The PDK used here is IHP SG13G2 with a modified .lib file: the timing, capacitance and power values were changed, while the .lef, .gds and wire RC files are unchanged. All results below are for the modified .lib, and differ from what the original PDK gives.

--- src/rtl/ifu_pkg.sv ---
// Shared types, limits and helpers for the instruction fetch unit.
package ifu_pkg;

  localparam int unsigned IFU_DEPTH_MAX = 16;
  localparam int unsigned IFU_DATA_W    = 32;
  localparam int unsigned IFU_ADDR_W    = 11;

  // One queue slot: fetched word plus the word address it came from
  typedef struct packed {
    logic [IFU_DATA_W-1:0] instr;
    logic [IFU_ADDR_W-1:0] pc;
  } ifu_entry_t;

  // Width needed to hold an occupancy count of 0..depth
  function automatic int unsigned ifu_cnt_w(input int unsigned depth);
    return $clog2(depth + 1);
  endfunction

endpackage

--- src/rtl/ifu_if.sv ---
// Fetch-unit bus: instruction RAM port, decoder handshake, redirect and perf counters.
interface ifu_if
  import ifu_pkg::*;
#(
  parameter int unsigned DATA_W = IFU_DATA_W,
  parameter int unsigned ADDR_W = IFU_ADDR_W
);

  logic              fetch_en;
  logic              mem_rd_en;
  logic [ADDR_W-1:0] mem_addr;
  logic [DATA_W-1:0] mem_rdata;
  logic              instr_valid;
  logic              instr_ready;
  logic [DATA_W-1:0] instr_out;
  logic [ADDR_W-1:0] instr_pc;
  logic              redirect;
  logic [ADDR_W-1:0] redirect_pc;
  logic [31:0]       perf_bubbles;
  logic [31:0]       perf_redirects;

  // Fetch unit side
  modport master (
    input  fetch_en, mem_rdata, instr_ready, redirect, redirect_pc,
    output mem_rd_en, mem_addr, instr_valid, instr_out, instr_pc,
           perf_bubbles, perf_redirects
  );

  // RAM / controller side
  modport slave (
    output fetch_en, mem_rdata, instr_ready, redirect, redirect_pc,
    input  mem_rd_en, mem_addr, instr_valid, instr_out, instr_pc,
           perf_bubbles, perf_redirects
  );

endinterface

--- src/rtl/ifu_queue.sv ---
// DEPTH-entry circular buffer with push, pop, flush and occupancy count.
// The head output holds the last popped entry while the queue is empty.
module ifu_queue
  import ifu_pkg::*;
#(
  parameter int unsigned WIDTH = IFU_DATA_W + IFU_ADDR_W,
  parameter int unsigned DEPTH = 4,
  parameter int unsigned CNT_W = ifu_cnt_w(DEPTH)
) (
  input  logic             clk,
  input  logic             rst_n,
  input  logic             flush_i,
  input  logic             push_i,
  input  logic             pop_i,
  input  logic [WIDTH-1:0] wdata_i,
  output logic [WIDTH-1:0] rdata_o,
  output logic [CNT_W-1:0] count_o,
  output logic             empty_o
);

  localparam int unsigned PTR_W = (DEPTH > 1) ? $clog2(DEPTH) : 1;

  logic [WIDTH-1:0] mem_q [DEPTH];
  logic [PTR_W-1:0] rd_ptr_q, rd_ptr_d;
  logic [PTR_W-1:0] wr_ptr_q, wr_ptr_d;
  logic [CNT_W-1:0] count_q, count_d;
  logic [WIDTH-1:0] last_q, last_d;
  logic             do_push;
  logic             do_pop;

  function automatic logic [PTR_W-1:0] ptr_inc(input logic [PTR_W-1:0] p);
    return (p == PTR_W'(DEPTH - 1)) ? '0 : p + PTR_W'(1);
  endfunction

  assign empty_o = (count_q == '0);
  assign do_push = push_i & ~flush_i;
  assign do_pop  = pop_i & ~flush_i & ~empty_o;
  assign count_o = count_q;
  assign rdata_o = empty_o ? last_q : mem_q[rd_ptr_q];

  // Pointer, count and last-popped next-state
  always_comb begin
    rd_ptr_d = rd_ptr_q;
    wr_ptr_d = wr_ptr_q;
    count_d  = count_q;
    last_d   = last_q;
    if (flush_i) begin
      rd_ptr_d = '0;
      wr_ptr_d = '0;
      count_d  = '0;
    end else begin
      if (do_push) wr_ptr_d = ptr_inc(wr_ptr_q);
      if (do_pop) begin
        rd_ptr_d = ptr_inc(rd_ptr_q);
        last_d   = mem_q[rd_ptr_q];
      end
      count_d = count_q + CNT_W'(do_push) - CNT_W'(do_pop);
    end
  end

  // Control state register
  always_ff @(posedge clk) begin
    if (!rst_n) begin
      rd_ptr_q <= '0;
      wr_ptr_q <= '0;
      count_q  <= '0;
      last_q   <= '0;
    end else begin
      rd_ptr_q <= rd_ptr_d;
      wr_ptr_q <= wr_ptr_d;
      count_q  <= count_d;
      last_q   <= last_d;
    end
  end

  // Storage; contents are only observed through a valid pointer
  always_ff @(posedge clk) begin
    if (do_push) mem_q[wr_ptr_q] <= wdata_i;
  end

endmodule

--- src/rtl/instr_fetch_unit.sv ---
// Instruction fetch front end: owns the PC, issues credit-limited reads to a
// 1-cycle synchronous RAM, queues responses and hands them out over valid/ready.
// Optional build macro IFU_PERF_EN adds saturating bubble/redirect counters.
module instr_fetch_unit
  import ifu_pkg::*;
#(
  parameter int unsigned       DATA_W   = IFU_DATA_W,
  parameter int unsigned       ADDR_W   = IFU_ADDR_W,
  parameter int unsigned       DEPTH    = 4,
  parameter logic [ADDR_W-1:0] RESET_PC = '0
) (
  input logic   clk,
  input logic   rst_n,
  ifu_if.master bus
);

  localparam int unsigned CNT_W   = ifu_cnt_w(DEPTH);
  localparam int unsigned OCC_W   = CNT_W + 1;
  localparam int unsigned ENTRY_W = DATA_W + ADDR_W;

  logic [ADDR_W-1:0]  pc_q, pc_d;
  logic               inflight_q, inflight_d;
  logic [ADDR_W-1:0]  inflight_addr_q, inflight_addr_d;
  logic [CNT_W-1:0]   q_count;
  logic               q_empty;
  logic [ENTRY_W-1:0] q_rdata;
  logic               valid;
  logic               pop;
  logic               push;
  logic               issue;
  logic [OCC_W-1:0]   occ;

  // Handshake and credit: every issued read is guaranteed a free slot
  assign valid = ~q_empty & ~bus.redirect;
  assign pop   = valid & bus.instr_ready;
  assign push  = inflight_q & ~bus.redirect;
  assign occ   = OCC_W'(q_count) + OCC_W'(inflight_q) - OCC_W'(pop);
  assign issue = rst_n & bus.fetch_en & ~bus.redirect & (occ < OCC_W'(DEPTH));

  assign bus.mem_rd_en   = issue;
  assign bus.mem_addr    = pc_q;
  assign bus.instr_valid = valid;
  assign bus.instr_out   = q_rdata[ENTRY_W-1:ADDR_W];
  assign bus.instr_pc    = q_rdata[ADDR_W-1:0];

  // PC and in-flight tracking next-state; redirect overrides issue
  always_comb begin
    pc_d            = pc_q;
    inflight_d      = issue;
    inflight_addr_d = inflight_addr_q;
    if (bus.redirect) begin
      pc_d       = bus.redirect_pc;
      inflight_d = 1'b0;
    end else if (issue) begin
      pc_d            = pc_q + ADDR_W'(1);
      inflight_addr_d = pc_q;
    end
  end

  // PC and in-flight registers
  always_ff @(posedge clk) begin
    if (!rst_n) begin
      pc_q            <= RESET_PC;
      inflight_q      <= 1'b0;
      inflight_addr_q <= '0;
    end else begin
      pc_q            <= pc_d;
      inflight_q      <= inflight_d;
      inflight_addr_q <= inflight_addr_d;
    end
  end

  ifu_queue #(
    .WIDTH (ENTRY_W),
    .DEPTH (DEPTH),
    .CNT_W (CNT_W)
  ) u_queue (
    .clk     (clk),
    .rst_n   (rst_n),
    .flush_i (bus.redirect),
    .push_i  (push),
    .pop_i   (pop),
    .wdata_i ({bus.mem_rdata, inflight_addr_q}),
    .rdata_o (q_rdata),
    .count_o (q_count),
    .empty_o (q_empty)
  );

`ifdef IFU_PERF_EN
  logic [31:0] bubbles_q, bubbles_d;
  logic [31:0] redirects_q, redirects_d;

  // Saturating performance counters next-state
  always_comb begin
    bubbles_d   = bubbles_q;
    redirects_d = redirects_q;
    if (bus.instr_ready && !valid && (bubbles_q != '1)) bubbles_d = bubbles_q + 32'd1;
    if (bus.redirect && (redirects_q != '1))            redirects_d = redirects_q + 32'd1;
  end

  // Performance counter registers
  always_ff @(posedge clk) begin
    if (!rst_n) begin
      bubbles_q   <= '0;
      redirects_q <= '0;
    end else begin
      bubbles_q   <= bubbles_d;
      redirects_q <= redirects_d;
    end
  end

  assign bus.perf_bubbles   = bubbles_q;
  assign bus.perf_redirects = redirects_q;
`else
  assign bus.perf_bubbles   = '0;
  assign bus.perf_redirects = '0;
`endif

endmodule

--- src/flat_wrapper.sv ---
// flat-port wrapper written by rule: the top's interface ports become plain ports
module instr_fetch_unit_flat import ifu_pkg::*;
#(
  parameter int unsigned       DATA_W   = IFU_DATA_W,
  parameter int unsigned       ADDR_W   = IFU_ADDR_W,
  parameter int unsigned       DEPTH    = 4,
  parameter logic [ADDR_W-1:0] RESET_PC = '0
)
  (clk, rst_n, bus_fetch_en, bus_mem_rdata, bus_instr_ready, bus_redirect, bus_redirect_pc, bus_mem_rd_en, bus_mem_addr, bus_instr_valid, bus_instr_out, bus_instr_pc, bus_perf_bubbles, bus_perf_redirects);
  ifu_if #(.DATA_W(DATA_W), .ADDR_W(ADDR_W)) bus_i ();
  input logic clk;
  input logic rst_n;
  input wire logic [$bits(bus_i.fetch_en)-1:0] bus_fetch_en;
  input wire logic [$bits(bus_i.mem_rdata)-1:0] bus_mem_rdata;
  input wire logic [$bits(bus_i.instr_ready)-1:0] bus_instr_ready;
  input wire logic [$bits(bus_i.redirect)-1:0] bus_redirect;
  input wire logic [$bits(bus_i.redirect_pc)-1:0] bus_redirect_pc;
  output wire logic [$bits(bus_i.mem_rd_en)-1:0] bus_mem_rd_en;
  output wire logic [$bits(bus_i.mem_addr)-1:0] bus_mem_addr;
  output wire logic [$bits(bus_i.instr_valid)-1:0] bus_instr_valid;
  output wire logic [$bits(bus_i.instr_out)-1:0] bus_instr_out;
  output wire logic [$bits(bus_i.instr_pc)-1:0] bus_instr_pc;
  output wire logic [$bits(bus_i.perf_bubbles)-1:0] bus_perf_bubbles;
  output wire logic [$bits(bus_i.perf_redirects)-1:0] bus_perf_redirects;
  assign bus_i.fetch_en = bus_fetch_en;
  assign bus_i.mem_rdata = bus_mem_rdata;
  assign bus_i.instr_ready = bus_instr_ready;
  assign bus_i.redirect = bus_redirect;
  assign bus_i.redirect_pc = bus_redirect_pc;
  assign bus_mem_rd_en = bus_i.mem_rd_en;
  assign bus_mem_addr = bus_i.mem_addr;
  assign bus_instr_valid = bus_i.instr_valid;
  assign bus_instr_out = bus_i.instr_out;
  assign bus_instr_pc = bus_i.instr_pc;
  assign bus_perf_bubbles = bus_i.perf_bubbles;
  assign bus_perf_redirects = bus_i.perf_redirects;
  instr_fetch_unit #(.DATA_W(DATA_W), .ADDR_W(ADDR_W), .DEPTH(DEPTH), .RESET_PC(RESET_PC)) u_core (.clk(clk), .rst_n(rst_n), .bus(bus_i));
endmodule
--- config.mk ---
export PLATFORM = ihp-sg13g2
export DESIGN_NAME = instr_fetch_unit_flat
export DESIGN_NICKNAME = d
export VERILOG_FILES = /design/src/rtl/ifu_pkg.sv /design/src/rtl/ifu_if.sv /design/src/rtl/ifu_queue.sv /design/src/rtl/instr_fetch_unit.sv /design/src/flat_wrapper.sv
export SDC_FILE = /design/constraint.sdc
export NUM_CORES = 1
export LEC_CHECK = 0
export BUFFER_PORTS_ARGS = -buffer_cell sg13g2_buf_1
export CORE_ASPECT_RATIO = 1.25
export CORE_MARGIN = 25
export CORE_UTILIZATION = 25
export CTS_BUF_LIST = sg13g2_buf_8
export CTS_CLUSTER_SIZE = 6
export DETAILED_ROUTE_END_ITERATION = 7
export LIB_FILES = /design/modified/sg13g2_stdcell_typ_1p20V_25C.lib
export SETUP_SLACK_MARGIN = 0.3
export SYNTH_ARGS = -nofsm -noshare
export SYNTH_HDL_FRONTEND = slang
export SYNTH_HIERARCHICAL = 1
export SYNTH_SLANG_ARGS = --single-unit
--- constraint.sdc ---
create_clock -name clk -period 3.2 [get_ports clk]
set_input_delay 0.48 -clock clk [delete_from_list [all_inputs] [get_ports clk]]
set_output_delay 0.48 -clock clk [all_outputs]
set_load 0.05 [all_outputs]
--- ihp-sg13g2_excerpts/config.mk ---
# Excerpt of ihp-sg13g2/config.mk
# A value set with ?= is a default, which the design's own settings replace.
export DONT_USE_CELLS += \
sg13g2_lgcp_1 \
sg13g2_sighold \
sg13g2_slgcp_1 \
sg13g2_dfrbp_2
export IO_PLACER_V ?= Metal2
export IO_PLACER_H ?= Metal3
export MIN_ROUTING_LAYER    ?= Metal2
export MAX_ROUTING_LAYER    ?= Metal5
--- ihp-sg13g2_excerpts/tech.lef ---
# Excerpt of ihp-sg13g2/lef/sg13g2_tech.lef
LAYER Metal1
  TYPE ROUTING ;
  DIRECTION HORIZONTAL ;
  PITCH 0.42 ;
  WIDTH 0.16 ;
END Metal1
LAYER Metal2
  TYPE ROUTING ;
  DIRECTION VERTICAL ;
  PITCH 0.48 ;
  WIDTH 0.20 ;
END Metal2
LAYER Metal3
  TYPE ROUTING ;
  DIRECTION HORIZONTAL ;
  PITCH 0.42 ;
  WIDTH 0.20 ;
END Metal3
LAYER Metal4
  TYPE ROUTING ;
  DIRECTION VERTICAL ;
  PITCH 0.48 ;
  WIDTH 0.20 ;
END Metal4
LAYER Metal5
  TYPE ROUTING ;
  DIRECTION HORIZONTAL ;
  PITCH 0.42 ;
  WIDTH 0.20 ;
END Metal5
# Excerpt of ihp-sg13g2/lef/sg13g2_stdcell.lef
SITE CoreSite
  CLASS CORE ;
  SIZE 0.48 BY 3.78 ;
END CoreSite
--- ihp-sg13g2_excerpts/setRC.tcl ---
# Excerpt of ihp-sg13g2/setRC.tcl
# Resistance in kohm and capacitance in pF, per um of wire. Final timing uses extracted values instead.
set_layer_rc -layer Metal2 -resistance 2.53519E-03 -capacitance 1.69121E-04
set_layer_rc -layer Metal3 -resistance 1.54329E-03 -capacitance 1.82832E-04
set_layer_rc -layer Metal4 -resistance 6.31424E-04 -capacitance 1.66454E-04
set_layer_rc -layer Metal5 -resistance 6.84051E-04 -capacitance 8.57431E-05
set_wire_rc -signal -resistance 2.07259E-03 -capacitance 1.73072E-04
set_wire_rc -clock -resistance 2.48603E-03 -capacitance 1.44812E-04
--- ihp-sg13g2_excerpts/modified/cells.lib ---
/* modified .lib: these are not the original PDK's values */
/* Excerpt of the modified library that the flow read. It holds, for a selection of cell families,
   the type with the most instances after synthesis of run 1. It also covers part of the worst setup
   path after layout of run 1. Delay tables are given for some arcs of that path, cut to the rows
   and columns near its slews and loads. Of an arc's conditions, only those that set its delay on
   the path are kept. Further tables are examples, with their first few index points only. Other
   cells, attributes and tables are omitted. */
/* /design/modified/sg13g2_stdcell_typ_1p20V_25C.lib (modified) */
library (sg13g2_stdcell_typ_1p20V_25C) {
  delay_model : table_lookup;
  capacitive_load_unit (1,pf);
  leakage_power_unit : "1pW";
  time_unit : "1ns";
  voltage_unit : "1V";
  input_threshold_pct_fall : 50;
  input_threshold_pct_rise : 50;
  nom_voltage : 1.2;
  output_threshold_pct_fall : 50;
  output_threshold_pct_rise : 50;
  slew_lower_threshold_pct_fall : 20;
  slew_lower_threshold_pct_rise : 20;
  slew_upper_threshold_pct_fall : 80;
  slew_upper_threshold_pct_rise : 80;
  power_lut_template (POWER_7x7ds1) {
    variable_1 : input_transition_time;
    variable_2 : total_output_net_capacitance;
  }
  lu_table_template (TIMING_DELAY_7x7ds1) {
    variable_1 : input_net_transition;
    variable_2 : total_output_net_capacitance;
  }
  power_lut_template (passive_POWER_7x1ds1) {
    variable_1 : input_transition_time;
  }
  cell (sg13g2_a21o_1) {
    area : 12.7008;
    cell_leakage_power : 262.771;
    pin (X) {
      direction : "output";
      function : "((A1*A2)+B1)";
      timing () {
        related_pin : "A1";
        timing_sense : positive_unate;
        timing_type : combinational;
        cell_rise (TIMING_DELAY_7x7ds1) {
          index_1 ("0.0186, 0.0966");
          index_2 ("0.001, 0.0234, 0.039");
          values ( \
            "0.0815764, 0.152975, 0.197428", \
            "0.117809, 0.189334, 0.233766" \
          );
        }
      }
      internal_power () {
        related_pin : "B1";
        rise_power (POWER_7x7ds1) {
          index_1 ("0.0186, 0.0966, 0.174");
          index_2 ("0.001, 0.0234");
          values ( \
            "0.00429884, 0.00458507", \
            "0.00405395, 0.00429687", \
            "0.00405882, 0.0042206" \
          );
        }
      }
    }
    pin (A1) {
      direction : "input";
      capacitance : 0.00285346;
    }
    pin (A2) {
      direction : "input";
      capacitance : 0.00294771;
    }
    pin (B1) {
      direction : "input";
      capacitance : 0.00276321;
    }
  }
  cell (sg13g2_and2_1) {
    area : 9.072;
    cell_leakage_power : 276.596;
    pin (X) {
      direction : "output";
      function : "(A*B)";
      timing () {
        related_pin : "A";
        timing_sense : positive_unate;
        timing_type : combinational;
        cell_rise (TIMING_DELAY_7x7ds1) {
          index_1 ("0.0186, 0.0966, 0.174");
          index_2 ("0.001, 0.0234, 0.039");
          values ( \
            "0.0483972, 0.0986099, 0.130513", \
            "0.0718957, 0.122819, 0.154667", \
            "0.087316, 0.138842, 0.170855" \
          );
        }
      }
    }
    pin (A) {
      direction : "input";
      capacitance : 0.00279682;
    }
    pin (B) {
      direction : "input";
      capacitance : 0.00278973;
    }
  }
  cell (sg13g2_buf_1) {
    area : 7.2576;
    cell_leakage_power : 169.888;
    pin (X) {
      direction : "output";
      function : "A";
      timing () {
        related_pin : "A";
        timing_sense : positive_unate;
        timing_type : combinational;
        cell_rise (TIMING_DELAY_7x7ds1) {
          index_1 ("0.0186, 0.0966, 0.174, 0.3294");
          index_2 ("0.039, 0.0648, 0.108");
          values ( \
            "0.216092, 0.313914, 0.477318", \
            "0.26231, 0.359978, 0.523633", \
            "0.291506, 0.389339, 0.552775", \
            "0.334813, 0.432204, 0.595447" \
          );
        }
        cell_fall (TIMING_DELAY_7x7ds1) {
          index_1 ("0.0186, 0.0966, 0.174");
          index_2 ("0.039, 0.0648, 0.108");
          values ( \
            "0.194173, 0.272228, 0.402759", \
            "0.240836, 0.318954, 0.4495", \
            "0.26999, 0.348316, 0.47881" \
          );
        }
      }
    }
    pin (A) {
      direction : "input";
      capacitance : 0.00237656;
    }
  }
  cell (sg13g2_buf_2) {
    area : 9.072;
    pin (X) {
      direction : "output";
      function : "A";
      timing () {
        related_pin : "A";
        timing_sense : positive_unate;
        timing_type : combinational;
        cell_rise (TIMING_DELAY_7x7ds1) {
          index_1 ("0.0966, 0.174");
          index_2 ("0.001, 0.0468, 0.078, 0.1296");
          values ( \
            "0.127171, 0.224023, 0.283478, 0.381264", \
            "0.160117, 0.258983, 0.31853, 0.416436" \
          );
        }
      }
    }
    pin (A) {
      direction : "input";
      capacitance : 0.00275022;
    }
  }
  cell (sg13g2_buf_4) {
    area : 14.5152;
    pin (X) {
      direction : "output";
      function : "A";
      timing () {
        related_pin : "A";
        timing_sense : positive_unate;
        timing_type : combinational;
        cell_rise (TIMING_DELAY_7x7ds1) {
          index_1 ("0.174, 0.3294");
          index_2 ("0.001, 0.0936, 0.156");
          values ( \
            "0.193214, 0.301014, 0.360343", \
            "0.252982, 0.36808, 0.425907" \
          );
        }
      }
    }
    pin (A) {
      direction : "input";
      capacitance : 0.00388726;
    }
  }
  cell (sg13g2_dfrbpq_1) {
    area : 48.9888;
    cell_leakage_power : 638.145;
    pin (Q) {
      direction : "output";
      function : "IQ";
      timing () {
        related_pin : "CLK";
        timing_sense : non_unate;
        timing_type : rising_edge;
        cell_rise (TIMING_DELAY_7x7ds1) {
          index_1 ("0.0186, 0.0966, 0.174");
          index_2 ("0.0234, 0.039, 0.0648");
          values ( \
            "0.172814, 0.2066, 0.262659", \
            "0.202568, 0.236445, 0.292224", \
            "0.222495, 0.256363, 0.312134" \
          );
        }
      }
    }
    pin (CLK) {
      direction : "input";
      capacitance : 0.00199417;
      internal_power () {
        rise_power (passive_POWER_7x1ds1) {
          index_1 ("0.0186, 0.0966");
          values ( \
            "0.0108259, 0.0104473" \
          );
        }
      }
    }
    pin (D) {
      direction : "input";
      capacitance : 0.00102213;
    }
    pin (RESET_B) {
      direction : "input";
      capacitance : 0.0036624;
    }
    ff (IQ,IQN) {
      clear : "RESET_B'";
      clocked_on : "CLK";
      next_state : "D";
    }
  }
  cell (sg13g2_inv_1) {
    area : 5.4432;
    cell_leakage_power : 86.9444;
    pin (Y) {
      direction : "output";
      function : "!(A)";
      timing () {
        related_pin : "A";
        timing_sense : negative_unate;
        timing_type : combinational;
        cell_rise (TIMING_DELAY_7x7ds1) {
          index_1 ("0.0186, 0.0966, 0.174");
          index_2 ("0.001, 0.0234");
          values ( \
            "0.0160405, 0.0662196", \
            "0.0310701, 0.0993556", \
            "0.0385783, 0.125603" \
          );
        }
      }
    }
    pin (A) {
      direction : "input";
      capacitance : 0.00321154;
    }
  }
  cell (sg13g2_mux2_1) {
    area : 18.144;
    cell_leakage_power : 475.434;
    pin (X) {
      direction : "output";
      function : "(!S*A0)+(S*A1)";
      timing () {
        related_pin : "S";
        timing_sense : negative_unate;
        timing_type : combinational;
        when : "(A0 * !A1)";
        cell_fall (TIMING_DELAY_7x7ds1) {
          index_1 ("0.0966, 0.174, 0.3294, 0.6408");
          index_2 ("0.001, 0.0234, 0.039");
          values ( \
            "0.187471, 0.259417, 0.298928", \
            "0.21066, 0.282477, 0.322151", \
            "0.243922, 0.315842, 0.355406", \
            "0.292575, 0.36452, 0.404188" \
          );
        }
      }
      internal_power () {
        related_pin : "S";
        rise_power (POWER_7x7ds1) {
          index_1 ("0.0186, 0.0966");
          index_2 ("0.001, 0.0234");
          values ( \
            "0.0103475, 0.0107814", \
            "0.0102434, 0.0106553" \
          );
        }
      }
    }
    pin (A0) {
      direction : "input";
      capacitance : 0.00261372;
    }
    pin (A1) {
      direction : "input";
      capacitance : 0.00271153;
    }
    pin (S) {
      direction : "input";
      capacitance : 0.00474729;
    }
  }
  cell (sg13g2_nand3_1) {
    area : 9.072;
    cell_leakage_power : 85.4411;
    pin (Y) {
      direction : "output";
      function : "!(A*B*C)";
      timing () {
        related_pin : "A";
        timing_sense : negative_unate;
        timing_type : combinational;
        cell_rise (TIMING_DELAY_7x7ds1) {
          index_1 ("0.0186, 0.0966, 0.174");
          index_2 ("0.001, 0.0234");
          values ( \
            "0.0312547, 0.109052", \
            "0.0601389, 0.161489", \
            "0.0744718, 0.203158" \
          );
        }
      }
    }
    pin (A) {
      direction : "input";
      capacitance : 0.00239021;
    }
    pin (B) {
      direction : "input";
      capacitance : 0.00249788;
    }
    pin (C) {
      direction : "input";
      capacitance : 0.00247271;
    }
  }
  cell (sg13g2_nor2_1) {
    area : 7.2576;
    cell_leakage_power : 127.702;
    pin (Y) {
      direction : "output";
      function : "!(A+B)";
      timing () {
        related_pin : "A";
        timing_sense : negative_unate;
        timing_type : combinational;
        cell_rise (TIMING_DELAY_7x7ds1) {
          index_1 ("0.0186, 0.0966, 0.174");
          index_2 ("0.001, 0.0234, 0.039");
          values ( \
            "0.0574686, 0.236896, 0.359894", \
            "0.0898865, 0.279535, 0.402946", \
            "0.107501, 0.316739, 0.441724" \
          );
        }
      }
    }
    pin (A) {
      direction : "input";
      capacitance : 0.00282783;
    }
    pin (B) {
      direction : "input";
      capacitance : 0.00271473;
    }
  }
  cell (sg13g2_o21ai_1) {
    area : 9.072;
    cell_leakage_power : 136.771;
    pin (Y) {
      direction : "output";
      function : "!((A1+A2)*B1)";
      timing () {
        related_pin : "A1";
        timing_sense : negative_unate;
        timing_type : combinational;
        cell_rise (TIMING_DELAY_7x7ds1) {
          index_1 ("0.0186, 0.0966");
          index_2 ("0.001, 0.0234");
          values ( \
            "0.0875624, 0.292951", \
            "0.124906, 0.335402" \
          );
        }
      }
    }
    pin (A1) {
      direction : "input";
      capacitance : 0.00252866;
    }
    pin (A2) {
      direction : "input";
      capacitance : 0.00250545;
    }
    pin (B1) {
      direction : "input";
      capacitance : 0.00240722;
    }
  }
  cell (sg13g2_or2_1) {
    area : 9.072;
    cell_leakage_power : 148.215;
    pin (X) {
      direction : "output";
      function : "(A+B)";
    }
    pin (A) {
      direction : "input";
      capacitance : 0.00224656;
    }
    pin (B) {
      direction : "input";
      capacitance : 0.00209038;
    }
  }
  cell (sg13g2_or3_1) {
    area : 12.7008;
    pin (X) {
      direction : "output";
      function : "(A+B+C)";
      timing () {
        related_pin : "B";
        timing_sense : positive_unate;
        timing_type : combinational;
        cell_rise (TIMING_DELAY_7x7ds1) {
          index_1 ("0.0186, 0.0966, 0.174");
          index_2 ("0.0234, 0.039, 0.0648");
          values ( \
            "0.102922, 0.137731, 0.194878", \
            "0.134545, 0.169377, 0.226585", \
            "0.156114, 0.190912, 0.248131" \
          );
        }
      }
    }
    pin (A) {
      direction : "input";
      capacitance : 0.00236075;
    }
    pin (B) {
      direction : "input";
      capacitance : 0.00230014;
    }
    pin (C) {
      direction : "input";
      capacitance : 0.0021868;
    }
  }
  cell (sg13g2_tiehi) {
    area : 7.2576;
    cell_leakage_power : 68.518;
    pin (L_HI) {
      direction : "output";
      function : "1";
    }
  }
  cell (sg13g2_xnor2_1) {
    area : 14.5152;
    cell_leakage_power : 405.115;
    pin (Y) {
      direction : "output";
      function : "!(A^B)";
      timing () {
        related_pin : "A";
        timing_sense : non_unate;
        timing_type : combinational;
        cell_rise (TIMING_DELAY_7x7ds1) {
          index_1 ("0.0186, 0.0966, 0.174");
          index_2 ("0.001, 0.0234");
          values ( \
            "0.0728908, 0.249796", \
            "0.109797, 0.292901", \
            "0.132723, 0.330132" \
          );
        }
      }
    }
    pin (A) {
      direction : "input";
      capacitance : 0.0062964;
    }
    pin (B) {
      direction : "input";
      capacitance : 0.00569891;
    }
  }
}
# results with the modified .lib
# [The excerpt's cells in the synthesized netlist of run 1]
[synth_cells_by_type] cell="dfrbpq_1" count=247 area_um2=12100.2
[synth_cells_by_type] cell="mux2_1" count=220 area_um2=3991.7
[synth_cells_by_type] cell="buf_1" count=75 area_um2=544.3
[synth_cells_by_type] cell="and2_1" count=57 area_um2=517.1
[synth_cells_by_type] cell="a21o_1" count=47 area_um2=596.9
[synth_cells_by_type] cell="nand3_1" count=14 area_um2=127.0
[synth_cells_by_type] cell="nor2_1" count=10 area_um2=72.6
[synth_cells_by_type] cell="xnor2_1" count=9 area_um2=130.6
[synth_cells_by_type] cell="buf_2" count=9 area_um2=81.6
[synth_cells_by_type] cell="o21ai_1" count=9 area_um2=81.6
[synth_cells_by_type] cell="inv_1" count=7 area_um2=38.1
[synth_cells_by_type] cell="buf_4" count=6 area_um2=87.1
[synth_cells_by_type] cell="or2_1" count=2 area_um2=18.1
[synth_cells_by_type] cell="tiehi" count=2 area_um2=14.5
[synth_cells_by_type] cell="or3_1" count=1 area_um2=12.7
[synth_cells_by_type] cell="other types (23)" count=140 area_um2=3371.1
[synth_cells_by_type] cell="all cells" count=855 area_um2=21785.5

# [Worst setup path after layout of run 1, arc by arc]
# Loads are pin plus wire capacitance. Wire resistance can move a delay away from a plain table lookup.
[layout_path_start] path_kind="flip-flop to output port" launch_clk_at_ns=0.4161
[layout_arcs] cell="dfrbpq_1" pins="CLK->Q" edges="rise->rise" input_wire_delay_ns=0.0000 input_transition_ns=0.0364 output_load_pF=0.0322 cell_delay_ns=0.1985
[layout_arcs] cell="or3_1" pins="B->X" edges="rise->rise" input_wire_delay_ns=0.0004 input_transition_ns=0.1062 output_load_pF=0.0309 cell_delay_ns=0.1538
[layout_arcs] cell="buf_2" pins="A->X" edges="rise->rise" input_wire_delay_ns=0.0001 input_transition_ns=0.1053 output_load_pF=0.0742 cell_delay_ns=0.2775
[layout_arcs] cell="buf_4" pins="A->X" edges="rise->rise" input_wire_delay_ns=0.0052 input_transition_ns=0.2134 output_load_pF=0.0548 cell_delay_ns=0.2708
[layout_arcs] cell="buf_1" pins="A->X" edges="rise->rise" input_wire_delay_ns=0.0020 input_transition_ns=0.1017 output_load_pF=0.0511 cell_delay_ns=0.3094
[layout_arcs] cell="mux2_1" pins="S->X" edges="rise->fall" input_wire_delay_ns=0.0011 input_transition_ns=0.2892 output_load_pF=0.0060 cell_delay_ns=0.2515
[layout_arcs] cell="buf_1" pins="A->X" edges="fall->fall" input_wire_delay_ns=0.0001 input_transition_ns=0.0480 output_load_pF=0.0553 cell_delay_ns=0.2602
[layout_capture] arrival_time_ns=2.1478 t_required_ns=2.7200 slack_ns=0.5722

# results with the modified .lib
==> results list, run 1 <==
* Initial antenna violation count: 0
* Sinks on Clock Net: about 250
- For this run, the post-layout net count is about 1300.
* Sequential area share after synthesis: 0.5554
- Number of design-rule violations left by the first detailed-router iteration: roughly 190
- IR analysis of the VDD net gives a maximum drop of 2.746 mV.
- In the routed design, unresolved DRC markers number 0.
- Kind of launch point of the worst setup path: flip-flop
- Of the total power, combinational logic draws 0.060.
- Area of the core: between 0.08 and 0.09 sq mm
- The final-report hold violation count was 0.
* Arrival time at the worst endpoint: ~2.2 ns
* Commonest cells after routing, fill and taps aside: 247 x sg13g2_dfrbpq_1, 247 x sg13g2_tiehi, 220 x sg13g2_mux2_1
- During placement, the flow inserted port buffers numbering 103.
- Hold/Removal Path Class: flip-flop to flip-flop
- Clock skew on the completed layout was measured at 0.01975 ns.
- For this run, global-route usage on Metal2 was measured as 0.1025.
* Worst Setup End Kind: output port
- The number of global-route vias before repair is between 7000 and 8000.
- Dividing the detail-routed wire length by the instance count gives about 32 um.
- The Yosys step of the flow raised 5 warnings.
- After clock tree synthesis, the repair step resized 0 gates.
- Setup TNS: 0 ns
* Share of cells above drive strength 1: 0.07915
* Final wirelength: between 40000 and 50000 um
* Internal power: 0.005644 W
- Max-fanout violation count: 0
- Later-pin clock latency in the skew report: 0.44 ns
* Via-per-instance ratio: roughly 5.4
- Relative contribution of sequential cells to total power: 0.638
- The first global-routing pass estimated 60080 um of wire.
* Synth Register Bits: around 250
- 0 antenna diodes ended up in the layout.
* Total standard cell area after synthesis: approximately 0.022 sq mm
- Final setup violating endpoints: 0
- Pin count of the biggest net entering global routing: 9
- The critical path in this run is classified as flip-flop to output port.
- For this configuration, the core starts out at a cell density of 0.2543.
- CP Data Required Time: between 2 and 3 ns
- Final Non-Filler Cells: between 1000 and 1500
- Commonest register cell after synthesis: sg13g2_dfrbpq_1
- In the global route stage, Metal3 resource usage came out at 0.07823.
* Metal4 layer usage reported by global route: 0
* Average instance area after synthesis: around 25 sq um
* FMAX: between 0.3 and 0.4 GHz
- Switching portion of total power: 0.1560
- Status: finished, final reports clean
- TritonCTS built the clock tree.
- The floorplan step defined a die boundary enclosing 0.1193 sq mm.
- The count of nets left with antenna violations once routing finished came out at 0.
- Die width: roughly 310 um
* Minimum clock period after layout: 2.628 ns
- Post-Place Cells: 1217
- Total leakage power: 4703 nW
* Number of distinct standard cells referenced by the synthesized netlist: 38
- Ratio of final minimum period to clock period: 0.8212
* Largest fanout on the critical path: 8
- Placed wire-length estimate: 31380 um
- Final core utilization: 0.2942
* CTS root buf: sg13g2_buf_8
- In this run the power density over the cells is between 200 and 300 mW/mm^2.
- Before antenna repair, the detailed router went through 4 iterations.
* Switching pwr: 0.001044 W
* GR peak layer: Metal2
* Gate count after technology mapping: around 860
- Clock-pin slew was measured on the worst setup and hold paths at roughly 0.04 ns.
- Post-CTS Setup Bufs: 0
* Area after detailed placement: about 0.024 sq mm
* Clock buffers created by TritonCTS: 51
- Relative to the synthesized area, the layout overhead comes to 15.67%.
* Overall die height: between 300 and 400 um
- Reg-to-reg slack, setup: roughly 1.3 ns
- The flow inserted 0 tap cells.
- Deepest clock path buffer count: 3
- Final max-slew violation count: 0
* Power share of the clock group: 0.302
- Once layout is done, the placed cells without fillers occupy ~0.025 sq mm.
- The routed layout has approximately 7000 vias.
- Max-Cap Viols: 0
- Max-Slew Margin vs Limit: 0.7721
* Routability congestion estimate from global placement: around 0.51
- Rows: between 80 and 90
- Across every metal layer, demand over resource in global routing totals 0.04467.
- Global-route congestion overflow total: 0
- Post-CTS Hold Fix Bufs: 0
- The design draws 0.006693 W.
- CTS built an H-tree with a depth of 3.
* Unrepaired setup endpoints after global routing: false
- 168 I/O pins were placed.
- For the pin with the worst max-slew slack, the measured transition is ~0.57 ns.
[stage by stage]
step	setup WS, ns	hold WS [ns]
after floorplan	0.8835	0.2597
after global placement	0.7552	0.2673
after detailed placement	0.6993	0.2696
after CTS	0.4446	0.2310
after global routing	0.3533	0.2192
final	0.5722	0.2756
[flip-flops by register name, indices dropped and copies added (netlist names), named ones only]
name                     flops
u_core/u_queue/wr_ptr_q      2
u_core/bus.mem_addr         11
u_core/inflight_q            1
u_core/u_queue/mem_q       172
u_core/inflight_addr_q      11
u_core/u_queue/count_o       3
u_core/u_queue/last_q       43
u_core/u_queue/rd_ptr_q      2
[cells by family after synthesis]
group           after synthesis  synth area share
flops                       247            0.5554
other cells                   3         0.0009994
mux                         269            0.2639
compound gates               68           0.03648
buf+inv                     129           0.07812
simple gates                127           0.05705
xor+xnor                     12          0.007995
[Yosys cell counts (all sizes together) (6+ instances only)]
library cell | n | area [sq um]
nand3 | 14 | 127.0
mux2 | 226 | 4111
nor4 | 9 | 108.9
buf | 122 | 1664
dfrbpq | 247 | 12100
a21o | 47 | 596.9
inv | 7 | 38.10
a21oi | 10 | 90.72
xnor2 | 9 | 130.6
mux4 | 43 | 1638
nor3 | 8 | 101.6
nand2 | 6 | 50.80
and2 | 57 | 517.1
o21ai | 9 | 81.65
nor2 | 13 | 105.2
[metal layers]
metal	vias up	wire length, um
Metal3	38	19710
Metal1	3787	-
Metal5	-	0
Metal2	3033	20720
Metal4	0	335
[worst paths after layout]
| path | endpoint | cells past startpoint | from |
|---|---|---|---|
| setup reg to reg | u_core/u_queue/mem_q[2][33] | 7 | u_core/inflight_q |
| hold reg to reg | u_core/u_queue/mem_q[3][5] | 1 | u_core/u_queue/mem_q[3][5] |
| hold / removal | u_core/u_queue/mem_q[3][5] | 1 | u_core/u_queue/mem_q[3][5] |
| setup / recovery | bus_instr_out[27] | 6 | u_core/u_queue/count_o[1] |
[worst max-delay path, cell delays in order, from the launching register on]
cell	delay (ns)
sg13g2_dfrbpq_1	0.20
sg13g2_or3_1	0.15
sg13g2_buf_2	0.28
sg13g2_buf_4	0.27
sg13g2_buf_1	0.31
sg13g2_mux2_1	0.25
sg13g2_buf_1	0.26
[layout make-up]
cell class                 count  area (sq um)
tie                          311          2257
multi-input combinational    476          7962
clock buffer                  58          1368
sequential                   247         12100
timing repair buffer         176          1470
clock inverter                 1         5.443
inverter                       7         38.10
fill                        5579         60460
[power groups by stage]
stage	Clock, W	Combinational [W]	Sequential (W)
after detailed placement	0	0.000397	0.00432
after CTS	0.00206	0.000400	0.00427
after global placement	0	0.000392	0.00432
after floorplan	0	0.000327	0.00432
after global routing	0.00220	0.000441	0.00428
final	0.00202	0.000401	0.00427
(Power assumes the default switching activity.)
==> run 2, diff against run 1 <==
==> constraint.sdc (replaced) <==
create_clock -name clk -period 2.47 [get_ports clk]
set_input_delay 0.3705 -clock clk [delete_from_list [all_inputs] [get_ports clk]]
set_output_delay 0.3705 -clock clk [all_outputs]
set_load 0.05 [all_outputs]
# results with the modified .lib
==> run 2 against run 1 <==
Effect of this change:
- first-iteration DRC count up 13%
- count of clock-buffer cells in the layout unchanged
- routed wire length shrank 1.1%
- final cell count rose by 1.6%
- via count is 1.2% higher
==> results list, run 2 (same netlist as run 1, synthesis figures left out) <==
- The number of sinks on the clock net came to 247 (unchanged).
* Rows: 86 (unchanged)
- Cell depth of the worst flop-to-flop path: 9 (+2)
* Final setup violating endpoints: 0 (unchanged)
* Via count: 6938 (+1.2%)
- Ranked by flip-flop count, first place goes to u_core/u_queue/mem_q.
- The clock-pin slew of the registers on the worst-case setup and hold paths was 0.04 ns (about the same).
* Ratio of final minimum period to clock period: 0.8165
* Max-fanout violation count: 0 (unchanged)
- From synthesis to final layout, the design area changed by 17.56%.
* Critical-path cell list: buf_1 -> mux4_1 -> mux2_1 -> buf_1
* Least-Margin Pin Slew: 0.4176 ns (-0.1538 ns)
- Total leakage power: 4692 nW (-0.24%)
* Share of cells above drive strength 1: 0.1172 (+0.03804)
- The largest net degree at the start of global routing is 9 (unchanged).
- The placer's final routability congestion estimate came to 0.5177 (+1.5%).
- The number of detailed-routing iterations run before antenna repair was 4 (unchanged).
- The half-perimeter wire length after detailed placement came to 31500 um (+0.37%).
* Area taken by flip-flops and latches: 0.01210 sq mm (about the same)
- Clock buffers created by TritonCTS: 51 (unchanged)
- The flip-flop count of the largest register after layout is 172 (unchanged).
- The number of antenna violations at the first check in global routing came to 0 (unchanged).
- On the critical path, the stage with the largest delay is an instance of sg13g2_mux4_1.
* Count of filler cells inserted in the layout: 5527 (-0.93%)
* Later-pin clock latency in the skew report: 0.43 ns (about the same)
* Deepest clock path buffer count: 3 (unchanged)
- Delay contributed by the slowest stage of the critical path: 0.34 ns (+0.03 ns)
- Number of levels in the clock H-tree: 3 (unchanged)
* CTS tree: built
- All-Layer GR Usage: 0.04407 (-0.0005950)
- Pwr Density: 338.8 mW/mm^2 (+28%)
* Routed wire length on Metal4: 49 um (-85%)
- The max-slew headroom at the worst pin is 0.8334 (+0.06136).
* IO Count: 168 (unchanged)
- Area of the core: 0.08567 sq mm (unchanged)
- The routed wire length was 40310 um (-1.1%).
- The critical path buffer and inverter count came to 2 (-2).
- The total routed wire length on the Metal2 layer is 20270 um (-2.2%).
* FMAX: approximately 0.50 GHz
* Area of combinational cells with multiple inputs: 0.007965 sq mm (about the same)
- The residual DRC count came to 0 (unchanged).
- Post-CTS Hold Fix Bufs: 0 (unchanged)
- Unrepaired setup endpoints after global routing: false
* Largest registers in the final layout: u_core/u_queue/mem_q: 172 flops, u_core/u_queue/last_q: 43 flops
- The detail-routed via count per cell is 5.349 (-0.47%).
- By startpoint and endpoint, the worst setup path is classified as flip-flop to output port.
- The endpoint identified for the worst register-to-register timing path is u_core/u_queue/last_q[12].
- Kind of launch point of the worst setup path: flip-flop
* Detail-routed net length per standard cell: 31.08 um (-2.7%)
- CTS placed an instance of sg13g2_buf_8 at the clock tree root.
* Kind of cell adding the most delay to the critical path: buffers and inverters
* Number of design-rule violations left by the first detailed-router iteration: 216 (+13%)
- STA classifies the critical path endpoint as an output port.
- Final max-slew violation count: 0 (unchanged)
- The setup slack on the worst flop-to-flop path came to 0.62 ns (-0.68 ns).
- Via count of the first global-routing pass: 7971 (+2.2%)
- Following the worst setup path forward leads to its endpoint at bus_instr_out[25].
- The initial standard-cell utilization of the core is 0.2543 (unchanged).
- Largest fanout on the critical path: 4 (-4)
* Remaining antenna violation count: 0 (unchanged)
- Well tap count: 0 (unchanged)
- The number of maximum-capacitance violations was 0 (unchanged).
- Total Metal3 wirelength after detailed routing: 19990 um (+1.4%)
- In this run the critical register-to-register path is launched from u_core/u_queue/count_o[0].
- Post-layout power: 0.008678 W (+30%)
- The flow ran to the end, and the final reports show no timing, DRC or antenna violations.
- Wire length of the first global-routing pass: 59800 um (-0.45%)
- The largest vdd supply drop was 4.586 mV (+67%).
- The antenna diode instance count is 0 (unchanged).
- The library cell used most frequently in the layout, excluding fill and tap cells, is sg13g2_tiehi.
- Buffers added on ports: 103 (unchanged)
- The global-route congestion overflow total is 0 (unchanged).
- The final-report hold violation count was 0 (unchanged).
* Die width: 314.0 um (unchanged)
- Final Net Count: 1339 (+1.6%)
- The die span in y came to 380.0 um (unchanged).
- CP Data Required Time: 2.10 ns (-0.62 ns)
* Minimum clock period after layout: 2.017 ns
- Arrival time at the worst endpoint: 1.65 ns (-0.50 ns)
- The min-delay analysis places its worst path in the category input port to flip-flop.
* Area of the die: 0.1193 sq mm (unchanged)
- Setup TNS: 0 ns (unchanged)
* Critical path's most frequent cell: sg13g2_buf_1
* CP Depth: 4 (-2)
- In the layout the commonest cells are 247 x sg13g2_tiehi, 246 x sg13g2_dfrbpq_1, 219 x sg13g2_mux2_1.
- Uppermost metal layer occupied by signal nets: Metal4
- Setup clock skew after layout: 0.009285 ns (-0.01046 ns)
## run 2: worst min-delay path, delay by kind of cell
family | cells | cell delay [ns]
compound gates | 2 | 0.11
buf+inv | 1 | 0.07
## run 2: final cells by class
type / instances / share of cell area
clock buffer: 58 / 0.05341
clock inverter: 1 / 0.0002125
inverter: 7 / 0.001488
multi-input combinational: 476 / 0.3110
sequential: 247 / 0.4725
tie: 311 / 0.08813
timing repair buffer: 197 / 0.07325
## run 2: report_power, final
part           internal, W  switching [W]
Clock              0.00161        0.00101
Combinational     0.000230       0.000293
Sequential         0.00548      0.0000570
Total              0.00732        0.00136
## run 2: routing by layer
| metal | up-vias | GRT usage |
|---|---|---|
| Metal3 | 16 | 0.07991 |
| Metal4 | 0 | 0 |
| Metal1 | 3818 | - |
| Metal5 | - | 0 |
| Metal2 | 3104 | 0.09776 |
## run 2: worst min path at each step
stage	from	endpoint	slack, ns	depth (start not counted)
floorplan	u_core/u_queue/mem_q[1][10]	u_core/u_queue/mem_q[1][10]	0.26	1
global placement	u_core/u_queue/mem_q[1][5]	u_core/u_queue/mem_q[1][5]	0.27	1
detailed placement	u_core/u_queue/last_q[9]	u_core/u_queue/last_q[9]	0.27	2
CTS	bus_redirect_pc[9]	u_core/bus.mem_addr[9]	0.12	3
global route	bus_redirect_pc[0]	u_core/bus.mem_addr[0]	0.12	3
finish	bus_redirect_pc[9]	u_core/bus.mem_addr[9]	0.17	3
## run 2: what timing repair did
| action | CTS | global route |
|---|---|---|
| pin swaps | 1 | 0 |
| resized for setup | 32 | 19 |
| setup endpoints to repair | 37 | 42 |
| setup buffers | 1 | 1 |
## run 2: per-stage QoR
stage / worst slack, ns / hold slack [ns] / utilization / instance area (sq um) / cells
CTS: 0.2755 / 0.1239 / 0.2981 / 25540 / 1296
floorplan: 0.3022 / 0.2597 / - / 24040 / 1163
finish: 0.4533 / 0.1686 / 0.2990 / 25610 / 1297
detailed placement: 0.3009 / 0.2689 / 0.2806 / 24040 / 1236
global placement: 0.4014 / 0.2674 / 0.2806 / 24040 / 1236
global route: 0.3075 / 0.1193 / 0.2990 / 25610 / 1297
==> run 3, diff against run 2 <==
==> constraint.sdc (replaced) <==
create_clock -name clk -period 1.88 [get_ports clk]
set_input_delay 0.282 -clock clk [delete_from_list [all_inputs] [get_ports clk]]
set_output_delay 0.282 -clock clk [all_outputs]
set_load 0.05 [all_outputs]
# results with the modified .lib
==> run 3 against run 2 <==
Effect of this change:
- setup slack got worse by 0.44 ns
- clock skew rose by 0.020 ns
- critical path depth rose by 1
- worst hold slack got worse by 0.10 ns
- flip-flop and latch count did not move
- die area did not move
- critical endpoint is now bus_instr_pc[0]
==> results list, run 3 (same netlist as run 1, synthesis figures left out) <==
- Status: finished, final reports clean
* Initial cell density of the core: 0.2543 (unchanged)
- Routability congestion estimate from global placement: 0.5014 (-3.1%)
* Total leakage power: 4642 nW (-1.1%)
- Area after detailed placement: 0.02441 sq mm (+1.5%)
- Via count: 7128 (+2.7%)
- The largest vdd supply drop is 9.383 mV (+100%).
- The die span in y was 380.0 um (unchanged).
- Sinks on Clock Net: 247 (unchanged)
- Largest fanout on the critical path: 4 (unchanged)
- Ratio of final minimum period to clock period: 0.9949
- The tree is rooted in a sg13g2_buf_8.
- The worst path in the final design needs a cycle of between 1.5 and 2 ns, including I/O delays and setup.
- u_core/u_queue/mem_q holds more flip-flops than any other register.
- The power per cell area was 415.9 mW/mm^2 (+23%).
- The residual DRC count came to 0 (unchanged).
- Flip-flop count of the largest register, all copies and words added: 172 (unchanged)
- The mean routed wirelength per cell is 30.77 um (-1.0%).
- TritonCTS built the clock tree.
- Switching pwr: 0.001851 W (+36%)
* Leading cell type in the layout, fill and taps excluded: sg13g2_tiehi
- Wire length of the first global-routing pass: 61300 um (+2.5%)
- Final max-slew violation count: 0 (unchanged)
* Max-fanout violation count: 0 (unchanged)
- Clock buffers created by TritonCTS: 51 (unchanged)
- Worst Setup End Kind: output port
- Remaining antenna violation count: 0 (unchanged)
- Relative contribution of sequential cells to total power: 0.630 (-0.008)
- Final wirelength: 41600 um (+3.2%)
- The total global-route track usage is 0.04541 (+0.001333).
* Share of cells above drive strength 1: 0.1635 (+0.04627)
- Setup repair after global routing could not meet its margin everywhere.
* Setup clock skew after layout: 0.02917 ns (+0.01989 ns)
- The switching share of power was 0.1604 (+0.004059).
* Post-synthesis to final-layout area growth: 27.35%
- Setup TNS: 0 ns (unchanged)
* Least-Margin Pin Slew: 0.3599 ns (-0.05769 ns)
- The quantity of hold-fixing buffers added after cts is 0 (unchanged).
- The tap cell count came to 0 (unchanged).
* Number of design-rule violations left by the first detailed-router iteration: 202 (-6.5%)
- Drt first pass iters: 4 (unchanged)
- Comb power frac: 0.067 (+0.007)
- Via count of the first global-routing pass: 8022 (+0.64%)
* Final setup violating endpoints: 0 (unchanged)
- IO Count: 168 (unchanged)
- Path type of the worst setup path: flip-flop to output port
- Initial antenna violation count: 1 (+1)
- Buffers added on ports: 103 (unchanged)
* Max-Slew Margin vs Limit: 0.8565 (+0.02301)
- The site row count was 86 (unchanged).
- Number of levels in the clock H-tree: 3 (unchanged)
- Worst hold slack across all endpoints: 0.06611 ns (-0.1025 ns)
- The internal power summed over all cells is 0.009684 W (+32%).
- The slack of the critical path was 0.009550 ns (-0.4437 ns).
- The largest net degree at the start of global routing was 9 (unchanged).
- CP Data Required Time: 1.60 ns (-0.50 ns)
- The post-layout instance area is 0.02774 sq mm (+8.3%).
- Area of the core: 0.08567 sq mm (unchanged)
* Kind of launch point of the worst setup path: flip-flop
* Power share of the clock group: 0.303 (about the same)
- Die width: 314.0 um (unchanged)
- The largest registers in the layout are u_core/u_queue/mem_q: 172 flops, u_core/u_queue/last_q: 43 flops.
- The path class of the tightest hold or removal check is input port to flip-flop.
- The layout net count came to 1386 (+3.5%).
* Commonest cells after routing, fill and taps aside: 247 x sg13g2_tiehi, 243 x sg13g2_dfrbpq_1, 207 x sg13g2_mux2_1
- The detail-routed via count per cell is 5.272 (-1.4%).
- Number of endpoints with negative hold slack in the final report: 0 (unchanged)
* Later-pin clock latency in the skew report: 0.46 ns (+0.03 ns)
- Based on the critical path, the design can be clocked at up to roughly 0.53 GHz.
- The area of the die is 0.1193 sq mm (unchanged).
- Deepest clock path buffer count: 3 (unchanged)
- The clock-pin slew of the registers on the worst-case setup and hold paths came to 0.04 ns (about the same).
* Global-route congestion overflow total: 0 (unchanged)
* Max-Cap Viols: 0 (unchanged)
* Antenna Diode Count: 0 (unchanged)
- The data arrival time of the worst path was 1.59 ns (-0.06 ns).
- Worst slack at placement: 0.02383 ns (-0.2771 ns)
- The half-perimeter wire length after detailed placement is 30730 um (-2.4%).
run 3: changes by cell type in the layout (fill, tap and decap cells not counted), moves of 3 or more:
cell	change
sg13g2_mux2_1	-12
sg13g2_inv_1	+7
sg13g2_buf_16	+22
sg13g2_buf_4	+7
sg13g2_mux2_2	+12
sg13g2_buf_8	+52
sg13g2_dfrbpq_1	-3
sg13g2_buf_2	-35
sg13g2_dfrbpq_2	+3
run 3: path summary, 6_finish.rpt:
path | startpoint | to | slack, ns | cells after the start
worst max register to register | u_core/u_queue/count_o[0] | u_core/inflight_addr_q[3] | 0.17 | 11
worst min-delay path | bus_redirect_pc[0] | u_core/bus.mem_addr[0] | 0.07 | 3
worst max-delay path | flip-flop | bus_instr_pc[0] | 0.01 | 5
worst min register to register | u_core/u_queue/mem_q[2][16] | u_core/u_queue/mem_q[2][16] | 0.27 | 1
run 3: what timing repair did:
item	4_1_cts	5_1_grt
setup buffers	28	29
endpoints found under the setup margin	110	239
resized for setup	144	66
pin swaps	6	9
run 3: routing by layer:
| metal | routed length [um] | global-route usage |
|---|---|---|
| Metal5 | 11 | 0 |
| Metal4 | 84 | 0 |
| Metal3 | 18680 | 0.07404 |
| Metal2 | 22820 | 0.1111 |
run 3: power groups by stage:
stage	clock [W]	sequential, W	combinational, W
after floorplan	0	0.00735	0.000567
after global placement	0	0.00735	0.000664
after detailed placement	0	0.00736	0.000672
after CTS	0.00358	0.00727	0.000718
after global routing	0.00382	0.00728	0.000838
final	0.00350	0.00727	0.000770
run 3: through the flow:
| stage | util | power, W | instances |
|---|---|---|---|
| final | 0.3239 | 0.01154 | 1352 |
| after detailed placement | 0.2849 | 0.008030 | 1228 |
| after global placement | 0.2849 | 0.008014 | 1228 |
| after global routing | 0.3239 | 0.01193 | 1352 |
| after CTS | 0.3144 | 0.01157 | 1323 |
| after floorplan | - | 0.007921 | 1163 |
run 3: layout make-up:
cell class	instances	area (sq um)
clock buffer	58	1368
clock inverter	9	48.99
fill	5404	57920
inverter	7	43.55
multi-input combinational	476	8027
sequential	247	12110
tie	311	2257
timing repair buffer	244	3892
run 3: worst max-delay path: stages, from the launching register on:
cell	delay (ns)
sg13g2_dfrbpq_2	0.21
sg13g2_buf_2	0.16
sg13g2_buf_8	0.11
sg13g2_mux4_1	0.27
sg13g2_mux2_2	0.22
sg13g2_buf_8	0.16
